### src/rtl/iter_alu_pkg.sv
// iter_alu_pkg: shared definitions for the iterative execute unit.
//   alu_op_e     - 4-bit ALU operation codes, the same values the ALU decoder emits
//   iter_state_e - control states of iter_alu
//   is_shift()   - true for the iterative shift operations
package iter_alu_pkg;

  typedef enum logic [3:0] {
    AluAdd   = 4'h0,
    AluSub   = 4'h1,
    AluAnd   = 4'h2,
    AluOr    = 4'h3,
    AluXor   = 4'h4,
    AluSlt   = 4'h5,
    AluSltu  = 4'h6,
    AluSll   = 4'h7,
    AluSrl   = 4'h8,
    AluSra   = 4'h9,
    AluCopyA = 4'hA,
    AluCopyB = 4'hB,
    AluXxx   = 4'hF
  } alu_op_e;

  typedef enum logic [1:0] {
    StIdle  = 2'd0,
    StShift = 2'd1,
    StDone  = 2'd2
  } iter_state_e;

  function automatic logic is_shift(input logic [3:0] op);
    return (op == AluSll) || (op == AluSrl) || (op == AluSra);
  endfunction

endpackage

### src/rtl/iter_alu_shifter.sv
// iter_alu_shifter: combinational single-step shifter used once per SHIFT cycle.
//   i_value [WIDTH]  - working value
//   i_step  [STEP_W] - bits to shift this cycle (0..SHIFT_STEP)
//   i_op    [4]      - AluSll / AluSrl / AluSra; anything else passes i_value through
//   o_value [WIDTH]  - shifted value
module iter_alu_shifter
  import iter_alu_pkg::*;
#(
  parameter int unsigned WIDTH  = 32,
  parameter int unsigned STEP_W = 1
) (
  input  logic [WIDTH-1:0]  i_value,
  input  logic [STEP_W-1:0] i_step,
  input  logic [3:0]        i_op,
  output logic [WIDTH-1:0]  o_value
);

  always_comb begin
    o_value = i_value;
    case (i_op)
      AluSll:  o_value = i_value << i_step;
      AluSrl:  o_value = i_value >> i_step;
      // The working MSB stays equal to the original a[WIDTH-1] across steps,
      // so an arithmetic shift of the working value gives the right fill.
      AluSra:  o_value = $signed(i_value) >>> i_step;
      default: ;
    endcase
  end

endmodule

### src/rtl/iter_alu.sv
// iter_alu: multi-cycle execute unit with valid/ready handshakes.
// Logic/arithmetic ops finish on the accept edge; shifts iterate SHIFT_STEP bits per cycle.
//   i_clk, i_rst_n           - clock, synchronous active-low reset
//   i_in_valid, o_in_ready   - request handshake (i_alu_op, i_a, i_b captured on accept)
//   i_alu_op [4]             - ALU operation code
//   i_a, i_b [WIDTH]         - operands; shift amount is i_b[log2(WIDTH)-1:0]
//   o_out_valid, i_out_ready - result handshake
//   o_result [WIDTH]         - registered result, held while o_out_valid
//   o_busy                   - high in SHIFT or DONE
module iter_alu
  import iter_alu_pkg::*;
#(
  parameter int unsigned WIDTH      = 32,
  parameter int unsigned SHIFT_STEP = 1
) (
  input  logic             i_clk,
  input  logic             i_rst_n,
  input  logic             i_in_valid,
  output logic             o_in_ready,
  input  logic [3:0]       i_alu_op,
  input  logic [WIDTH-1:0] i_a,
  input  logic [WIDTH-1:0] i_b,
  output logic             o_out_valid,
  input  logic             i_out_ready,
  output logic [WIDTH-1:0] o_result,
  output logic             o_busy
);

  localparam int unsigned ShamtW = $clog2(WIDTH);
  // One spare bit so SHIFT_STEP (up to 8) is representable next to the remaining count.
  localparam int unsigned CntW   = ShamtW + 1;
  localparam int unsigned StepW  = $clog2(SHIFT_STEP + 1);

  iter_state_e      r_state, w_state_next;
  logic [WIDTH-1:0] r_result, w_result_next;
  logic [WIDTH-1:0] r_work, w_work_next;
  logic [CntW-1:0]  r_remaining, w_remaining_next;
  logic [3:0]       r_op, w_op_next;

  logic [WIDTH-1:0] w_alu_res;
  logic [WIDTH-1:0] w_shifted;
  logic [CntW-1:0]  w_step_cnt;
  logic [CntW-1:0]  w_rem_after;
  logic [StepW-1:0] w_step;
  logic [ShamtW-1:0] w_shamt;

  assign w_shamt = i_b[ShamtW-1:0];

  // Single-cycle datapath, evaluated on the live inputs at the accept edge.
  always_comb begin
    w_alu_res = '0;
    case (i_alu_op)
      AluAdd:   w_alu_res = i_a + i_b;
      AluSub:   w_alu_res = i_a - i_b;
      AluAnd:   w_alu_res = i_a & i_b;
      AluOr:    w_alu_res = i_a | i_b;
      AluXor:   w_alu_res = i_a ^ i_b;
      AluSlt:   w_alu_res = {{(WIDTH-1){1'b0}}, ($signed(i_a) < $signed(i_b))};
      AluSltu:  w_alu_res = {{(WIDTH-1){1'b0}}, (i_a < i_b)};
      AluCopyA: w_alu_res = i_a;
      AluCopyB: w_alu_res = i_b;
      default:  w_alu_res = '0;
    endcase
  end

  // step = min(SHIFT_STEP, remaining); it always fits in StepW bits.
  assign w_step_cnt  = (r_remaining < CntW'(SHIFT_STEP)) ? r_remaining : CntW'(SHIFT_STEP);
  assign w_step      = w_step_cnt[StepW-1:0];
  assign w_rem_after = r_remaining - w_step_cnt;

  iter_alu_shifter #(
    .WIDTH  (WIDTH),
    .STEP_W (StepW)
  ) u_shifter (
    .i_value (r_work),
    .i_step  (w_step),
    .i_op    (r_op),
    .o_value (w_shifted)
  );

  always_comb begin
    w_state_next     = r_state;
    w_result_next    = r_result;
    w_work_next      = r_work;
    w_remaining_next = r_remaining;
    w_op_next        = r_op;
    unique case (r_state)
      StIdle: begin
        if (i_in_valid) begin
          w_op_next = i_alu_op;
          if (is_shift(i_alu_op)) begin
            w_work_next      = i_a;
            w_remaining_next = {1'b0, w_shamt};
            if (w_shamt == '0) begin
              w_result_next = i_a;
              w_state_next  = StDone;
            end else begin
              w_state_next  = StShift;
            end
          end else begin
            w_result_next = w_alu_res;
            w_state_next  = StDone;
          end
        end
      end
      StShift: begin
        w_work_next      = w_shifted;
        w_remaining_next = w_rem_after;
        if (w_rem_after == '0) begin
          w_result_next = w_shifted;
          w_state_next  = StDone;
        end
      end
      StDone: begin
        if (i_out_ready) w_state_next = StIdle;
      end
      default: w_state_next = StIdle;
    endcase
  end

  always_ff @(posedge i_clk) begin
    if (!i_rst_n) begin
      r_state     <= StIdle;
      r_result    <= '0;
      r_work      <= '0;
      r_remaining <= '0;
      r_op        <= '0;
    end else begin
      r_state     <= w_state_next;
      r_result    <= w_result_next;
      r_work      <= w_work_next;
      r_remaining <= w_remaining_next;
      r_op        <= w_op_next;
    end
  end

  assign o_in_ready  = (r_state == StIdle);
  assign o_out_valid = (r_state == StDone);
  assign o_busy      = (r_state == StShift) || (r_state == StDone);
  assign o_result    = r_result;

endmodule

### config.mk
export PLATFORM = ihp-sg13g2
export DESIGN_NAME = iter_alu
export DESIGN_NICKNAME = d
export VERILOG_FILES = /design/src/rtl/iter_alu_pkg.sv /design/src/rtl/iter_alu_shifter.sv /design/src/rtl/iter_alu.sv
export SDC_FILE = /design/constraint.sdc
export NUM_CORES = 1
export LEC_CHECK = 0
export ABC_AREA = 1
export BUFFER_PORTS_ARGS = -buffer_cell sg13g2_buf_4
export CAP_MARGIN = 20
export CORE_UTILIZATION = 52
export CTS_CLUSTER_SIZE = 6
export DETAILED_ROUTE_END_ITERATION = 6
export PLACE_DENSITY = 0.69
export SLEW_MARGIN = 20
export SYNTH_ARGS = -nofsm -noshare
export SYNTH_HDL_FRONTEND = slang
export SYNTH_SLANG_ARGS = --single-unit
### constraint.sdc
create_clock -name i_clk -period 4.9 [get_ports i_clk]
set_input_delay 0.735 -clock i_clk [delete_from_list [all_inputs] [get_ports i_clk]]
set_output_delay 0.735 -clock i_clk [all_outputs]
set_load 0.01 [all_outputs]
==> results of run 1 <==
==> worst max path at each step <==
stage / start / end / slack, ns / cells past startpoint
finish: i_b[1] / o_result[0] / 1.11 / 51
global route: i_b[1] / o_result[31] / 0.74 / 52
CTS: i_b[1] / o_result[0] / 1.16 / 51
detailed placement: i_b[1] / o_result[0] / 0.87 / 51
global placement: i_b[1] / o_result[31] / 1.03 / 52
floorplan: i_b[1] / o_result[31] / 1.37 / 53
==> critical path, delay by kind of cell <==
kind | cells | cell delay, ns
buffers and inverters | 2 | 0.13
and+or+nand+nor | 46 | 2.79
AOI/OAI and AO/OA | 3 | 0.30
==> cells by family after synthesis <==
logic type,synth area share
buffers and inverters,0.124
flip-flops,0.247
XOR/XNOR,0.00385
other,0.000482
AND/OR/NAND/NOR,0.343
AO/OA/AOI/OAI,0.281
==> layout by cell type (no fill, tap or decap), types with 2 or more instances in the layout <==
| master | synthesis | routed |
|---|---|---|
| inv_1 | 189 | 193 |
| nor2_1 | 192 | 192 |
| a21oi_1 | 179 | 179 |
| nand2_1 | 166 | 166 |
| o21ai_1 | 126 | 126 |
| nand3_1 | 106 | 106 |
| buf_4 | 3 | 106 |
| buf_1 | 57 | 84 |
| dfrbpq_1 | 76 | 76 |
| tiehi | 1 | 76 |
| a22oi_1 | 57 | 57 |
| nand2_2 | 49 | 49 |
| a221oi_1 | 39 | 39 |
| a21o_1 | 17 | 17 |
| nand3b_1 | 17 | 17 |
| nor2_2 | 17 | 17 |
| buf_16 | 1 | 16 |
| nand2b_1 | 14 | 14 |
| nor2b_1 | 14 | 14 |
| nor3_1 | 13 | 13 |
| nand2b_2 | 10 | 10 |
| nand4_1 | 5 | 5 |
| a21oi_2 | 5 | 5 |
| inv_2 | 5 | 5 |
| and2_1 | 4 | 4 |
| inv_4 | 2 | 2 |
| xnor2_1 | 2 | 2 |
| nor3_2 | 2 | 2 |
| xor2_1 | 2 | 2 |
| nor2b_2 | 2 | 2 |
==> sequential cells by signal, summed over array words and instances, names as in the netlist <==
name and cells:
o_result 32, r_work 32, r_remaining 6, r_op 4, r_state 2
==> area by class of cell <==
class / instances / area [um^2]
clock buffer: 17 / 749
clock inverter: 4 / 21.8
fill: 1621 / 10500
inverter: 196 / 1090
multi-input combinational: 1039 / 9470
sequential: 76 / 3720
tie: 76 / 552
timing repair buffer: 190 / 2150
==> per-stage QoR <==
step / area, um^2 / utilization / power, W / hold slack, ns / setup WS [ns]
global placement: 17000 / 0.601 / 0.00208 / 0.267 / 1.03
detailed placement: 17000 / 0.601 / 0.00209 / 0.273 / 0.873
finish: 17800 / 0.628 / 0.00281 / 0.281 / 1.11
floorplan: 15600 / - / 0.00170 / 0.256 / 1.37
global route: 17800 / 0.628 / 0.00297 / 0.311 / 0.740
CTS: 17800 / 0.628 / 0.00282 / 0.281 / 1.16
==> power by group <==
group	switching, W	total [W]	internal (W)
clock	0.000226	0.000718	0.000491
sequential	0.0000470	0.00105	0.00100
combinational	0.000706	0.00105	0.000341
==> metal layers <==
layer   GRT usage  vias to the layer above  share of wire
Metal1          -                     5047              -
Metal2      0.297                     4483           0.47
Metal3      0.227                      375           0.48
Metal4    0.00158                        2          0.052
Metal5          0                        -        0.00012
==> results.cfg, run 1 <==
[synthesis]
ys_warn_count = 1
synth_area_um2 = 15100
synth_top_area_frac = 0.247
yosysMostFrequentCell = nor2_1
synth-seq-cells = 76
syn-instance-count = 1385
synth.area.top_cells = dfrbpq_1 25%, a21oi_1 11%, nor2_1 9.2%
synth_largest_area_cell = dfrbpq_1
syn_avg_cell_area_um2 = 10.9
ys_types = 32
ys_seq_area_frac = 0.247
synth_commonest_cells = 192 x nor2_1, 189 x inv_1, 179 x a21oi_1
ys.flop_type = dfrbpq_1

[setup_path]
cp_slowest_cell = o21ai_1
critPathCaptureType = flop
crit_top_cell = nand2_2
max_stage_delay_ns = 0.16
r2r_slack_ns = 1.88
rr_endpoint = o_result[16]
startpoint_type = input pin
required_ns = 5.07
reg2reg_depth = 16
cp.arrival_ns = 3.96
crit_fanout = 6
reg2reg_from = r_remaining[3]
crit_type = in2reg

[placement]
dp.cells = 1577
dp_hpwl_um = 33000
gp_congestion = 0.511
port_buffers = 106

[floorplanning]
die_y_um = 205
core_area_um2 = 28300
die_w_um = 205
ioPinCount = 107
num_rows = 44
num_tap_cells = 0
start_util = 0.533
dieArea_um2 = 42100

[detailed_routing]
wire_per_inst_um = 25.4
metal3_wirelength_um = 19600
routedLengthmetal2_um = 18900
ant_nets = 0
drt_wl_total_um = 40500
drtIter0Drc = 658
wl_metal4_um = 2100
viasPerCell = 6.20
first_pass_iters = 5
route.detailed.drc = 0
vias = 9907

[sta]
min_period_over_period = 0.774
slew_viol_final = 0
drv_fanout = 1
fin_setup_tns_ns = 0
skew_ns = 0.0142
maxSlewHeadroom = 0.803
min_period_ns = 3.79
hold_viol = 0
tightest_slew_ns = 0.495
setup_viol = 0
rsz0062_at_grt = false
fmax_ghz = 0.264

[worst_hold_path]
holdPathEnd = r_remaining[5]
hold_path_class = reg2reg
hold_start = r_remaining[5]
hold_path_depth = 2

[cells_and_area]
syn_to_final_growth_pct = 17.8
drive_above_1_share = 0.135
diodes = 0
nets = 1668
final_cells = 1598

[grt]
antenna_found_initial = 0
grt_max_degree = 17
groute.usage.overall = 0.130
grt.overflow.total = 0
grt_pass1_wl_um = 63400
grt_pass1_vias = 9691

[job]
maxCapViolCount = 0

[clocking]
cts_buffer_depth = 2
cts.clk_slew.worst_paths_ns = 0.03
cts_made_buffers = 17
clk_latency_ns = 0.30
cts_hold_buf = 0
cts_setup_buffers = 0
root_buffer = buf_8
cts_max_level = 4
ctsResizeCount = 0
clock_sinks = 76
cts_tree = done

[run_status]
outcome = complete, but fails checks
failed_checks = fanout limit

[power]
p_per_area_nw_per_um2 = 158
peakVddDrop_mv = 3.78
power.leakage_nw = 738
No activity file was read; power rests on OpenSTA's default activity.
==> inputs of run 2 (changes only) <==
Clock period 4.9 ns to 3.8 ns, I/O delays scaled along.
==> run 2 against run 1 <==
Sequential power is 29% higher. Flip-flop and latch count unchanged. Register-to-register slack worse by 1.0 ns. Critical path type unchanged. Die area did not move. The run still ends with fanout limit unresolved. Clock-buffer cell count stayed put. Total power grew 30%. Critical path depth fell by 13. Critical endpoint is now o_result[30]. Via count grew 2.5%. Non-clock buffer count up 6.
==> results.cfg, run 2 (synthesized netlist as in run 1, its figures left out) <==
[sta]
min_period_ns = 3.45
hold_viol = 0
skew_ns = 0.0283
fmax_ghz = 0.290
tightest_slew_ns = 0.470
maxSlewHeadroom = 0.812
setup_viol = 0
slew_viol_final = 0
drv_fanout = 1
fin_setup_tns_ns = 0
min_period_over_period = 0.908
rsz0062_at_grt = false

[setup_path]
crit_top_cell = nand3_1
max_stage_delay_ns = 0.13
critPathCaptureType = flop
required_ns = 3.98
crit_fanout = 6
startpoint_type = input pin
cp.arrival_ns = 3.63
cp_slowest_cell = nand3_1
crit_type = in2reg
reg2reg_depth = 15

[floorplanning]
die_y_um = 205
num_rows = 44
num_tap_cells = 0
die_w_um = 205
ioPinCount = 107
start_util = 0.533
dieArea_um2 = 42100
core_area_um2 = 28300

[detailed_routing]
drt_wl_total_um = 40800
route.detailed.drc = 0
metal3_wirelength_um = 19800
first_pass_iters = 5
ant_nets = 0
wl_metal4_um = 2540
routedLengthmetal2_um = 18400
drtIter0Drc = 677
wire_per_inst_um = 25.5
vias = 10200
viasPerCell = 6.33

[run_status]
failed_checks = fanout limit
outcome = complete, but fails checks

[placement]
port_buffers = 106
dp_hpwl_um = 33000
gp_congestion = 0.514

[clocking]
cts_max_level = 4
cts_hold_buf = 0
cts_tree = done
root_buffer = buf_8
cts_buffer_depth = 2
cts_made_buffers = 17
clk_latency_ns = 0.31
cts.clk_slew.worst_paths_ns = 0.03
clock_sinks = 76

[worst_hold_path]
hold_path_depth = 2
hold_path_class = reg2reg

[cells_and_area]
nets = 1674
diodes = 0
syn_to_final_growth_pct = 18.1
fillers = 1642
layout_common_cells = 193 x inv_1, 192 x nor2_1, 179 x a21oi_1
drive_above_1_share = 0.135
final_core_util = 0.630
layout_commonest_cell = inv_1

[grt]
grt_max_degree = 17
antenna_found_initial = 0
grt_pass1_wl_um = 63800
groute.usage.overall = 0.130
grt.overflow.total = 0
grt_pass1_vias = 9870

[power]
power.leakage_nw = 732
peakVddDrop_mv = 6.70
p_per_area_nw_per_um2 = 205

[job]
maxCapViolCount = 0
run 2: cell count changes in the layout (fill, tap and decap cells not counted), sizes merged:
| cell | change |
|---|---|
| buf | +6 |
run 2: layout make-up:
type	instances	area (um^2)	area share
inverter	196	1090	0.0610
multi-input combinational	1039	9480	0.532
sequential	76	3720	0.209
tie	76	552	0.0310
clock inverter	4	21.8	0.00122
timing repair buffer	196	2190	0.123
clock buffer	17	749	0.0421
run 2: per-stage QoR:
step                      cell area (um^2)  worst slack [ns]  hold WS (ns)  total power [W]  cells
after floorplan                      15600             0.430         0.256          0.00220   1460
after global placement               17000             0.154         0.264          0.00270   1580
after detailed placement             17000           0.00372         0.273          0.00270   1580
after CTS                            17800             0.310         0.281          0.00364   1601
after global routing                 17800            0.0236         0.302          0.00384   1604
final                                17800             0.349         0.277          0.00365   1604
run 2: worst max-delay path, delay by kind of cell:
kind / cells / cell delay [ns]
buffers and inverters: 2 / 0.18
AO/OA/AOI/OAI: 4 / 0.39
AND/OR/NAND/NOR: 32 / 2.48
run 2: layer usage:
layer / vias up / share of wire / GRT usage
Metal1: 5060 / - / -
Metal5: - / 0.0024 / 0
Metal3: 446 / 0.48 / 0.227
Metal4: 15 / 0.062 / 0.000949
Metal2: 4632 / 0.45 / 0.297
run 2: repair_timing:
action | CTS | global route
hold endpoints to repair | 0 | 0
gates resized for setup | 0 | 2
setup buffers | 0 | 3
setup endpoints to repair | 0 | 4
run 2: path summary, 6_finish.rpt:
path	from	end	slack (ns)
max	i_a[0]	o_result[30]	0.35
min	r_remaining[5]	r_remaining[5]	0.28
max reg2reg	r_remaining[3]	o_result[17]	0.86
min reg2reg	r_remaining[5]	r_remaining[5]	0.28
run 2: power by group:
| part | switching (W) | internal [W] |
|---|---|---|
| Combinational | 0.000923 | 0.000442 |
| Sequential | 0.0000617 | 0.00129 |
| Clock | 0.000297 | 0.000634 |
==> inputs of run 3 (changes only) <==
Settings changed: SETUP_SLACK_MARGIN set to 0.4.
==> run 3 against run 2 <==
The run still ends with fanout limit unresolved. First-iteration DRC count decreased by 4.6%. Clock-buffer cell count stayed put. Combinational power is 3% higher. Via count grew 1.8%. Die area stayed put. Worst hold slack is essentially flat. Register-to-register slack gained 0.04 ns. Non-clock buffer count is 39 higher. Critical path depth decreased by 1. Final cell count grew 2.4%. Global-route usage about the same. Critical path type unchanged.
==> results.cfg, run 3 (synthesized netlist as in run 1, its figures left out) <==
[run_status]
outcome = complete, but fails checks
failed_checks = fanout limit

[setup_path]
required_ns = 3.98
cp_slowest_cell = xor2_1
crit_fanout = 6
crit_type = in2reg
crit_top_cell = nand3_1
rr_endpoint = o_result[7]
startpoint_type = input pin
reg2reg_from = r_remaining[3]
worstSetupStartpoint = i_a[1]
r2r_slack_ns = 0.90
reg2reg_depth = 15
critPathCaptureType = flop
cp.arrival_ns = 3.53
max_stage_delay_ns = 0.15

[sta]
tightest_slew_ns = 0.489
fmax_ghz = 0.298
skew_ns = 0.0257
min_period_ns = 3.36
maxSlewHeadroom = 0.805
setup_viol = 0
rsz0062_at_grt = true
fin_setup_tns_ns = 0
drv_fanout = 1
slew_viol_final = 0
hold_viol = 0
min_period_over_period = 0.883

[power]
p_sw_w = 0.00130
internal_power_w = 0.00238
pwr-share-seq = 0.367
peakVddDrop_mv = 5.75
power.leakage_nw = 710
clock_power_share = 0.253
p_per_area_nw_per_um2 = 202
p_comb_frac = 0.380
p_sw_frac = 0.354

[worst_hold_path]
hold_start = r_remaining[5]
hold_path_class = reg2reg
holdPathEnd = r_remaining[5]
hold_path_depth = 2

[floorplanning]
num_tap_cells = 0
start_util = 0.533
die_y_um = 205
dieArea_um2 = 42100
core_area_um2 = 28300
die_w_um = 205
ioPinCount = 107
num_rows = 44

[clocking]
cts_tree = done
cts.clk_slew.worst_paths_ns = 0.03
cts_made_buffers = 17
clk_latency_ns = 0.31
root_buffer = buf_8
cts_max_level = 4
cts_buffer_depth = 2
clock_sinks = 76

[cells_and_area]
nets = 1713
fin_area_um2 = 18200
diodes = 0
layout_common_cells = 192 x nor2_1, 191 x inv_1, 177 x a21oi_1
syn_to_final_growth_pct = 20.7
drive_above_1_share = 0.141
layout_commonest_cell = nor2_1

[grt]
grt_pass1_wl_um = 63800
grt_max_degree = 17
antenna_found_initial = 0
grt_pass1_vias = 9880
groute.usage.overall = 0.130
grt.overflow.total = 0

[placement]
dp_hpwl_um = 33000
gp_congestion = 0.514
port_buffers = 106
placed_cell_area_um2 = 17000

[detailed_routing]
vias = 10300
wire_per_inst_um = 25.4
viasPerCell = 6.29
drt_wl_total_um = 41700
drtIter0Drc = 646
route.detailed.drc = 0
first_pass_iters = 5
metal3_wirelength_um = 20000
wl_metal4_um = 2470
routedLengthmetal2_um = 19200
ant_nets = 0

[job]
maxCapViolCount = 0
[run 3: layer usage]
layer	vias up	track usage	share of wire
Metal1	5137	-	-
Metal2	4767	0.298	0.46
Metal3	425	0.228	0.48
Metal4	11	0.000949	0.059
Metal5	-	0	0.0012
[run 3: stage by stage]
stage | setup slack (ns) | util | hold WS [ns] | std cells | power (W)
final | 0.443 | 0.644 | 0.276 | 1643 | 0.00368
after global routing | 0.219 | 0.644 | 0.302 | 1643 | 0.00387
after CTS | 0.422 | 0.629 | 0.281 | 1602 | 0.00364
after detailed placement | 0.00372 | 0.602 | 0.273 | 1580 | 0.00270
after global placement | 0.154 | 0.602 | 0.264 | 1580 | 0.00270
after floorplan | 0.430 | - | 0.256 | 1460 | 0.00220
[run 3: final cells by class]
class                           count  area, um^2
Fill cell                        1629       10100
Multi-Input combinational cell   1039        9530
Sequential cell                    76        3720
Timing Repair Buffer              235        2540
Inverter                          196        1090
Clock buffer                       17         749
Tie cell                           76         552
Clock inverter                      4        21.8
[run 3: worst max-delay path by stage]
stage              endpoint  cells after the start
6_report       o_result[30]                     37
5_1_grt        o_result[31]                     40
4_1_cts        o_result[30]                     37
3_5_place_dp    o_result[0]                     51
3_3_place_gp    o_result[0]                     51
2_1_floorplan  o_result[31]                     53
[run 3: power by group through the flow]
stage	Combinational (W)	Sequential, W	Clock (W)
2_1_floorplan	0.000838	0.00136	0
3_3_place_gp	0.00134	0.00136	0
3_5_place_dp	0.00134	0.00136	0
4_1_cts	0.00135	0.00135	0.000943
5_1_grt	0.00153	0.00136	0.000980
6_report	0.00140	0.00135	0.000932
[run 3: timing repair]
| action | in CTS | in global routing |
|---|---|---|
| gates resized for setup | 2 | 18 |
| setup buffers | 1 | 41 |
| pin swaps | 1 | 10 |
| hold buffers | 0 | 0 |
| endpoints found under the setup margin | 4 | 11 |
[run 3: worst max-delay path: cells and delay by family]
kind | cells | cell delay, ns
buffers and inverters | 1 | 0.05
AND/OR/NAND/NOR | 31 | 2.38
AO/OA/AOI/OAI | 4 | 0.39
XOR/XNOR | 1 | 0.15
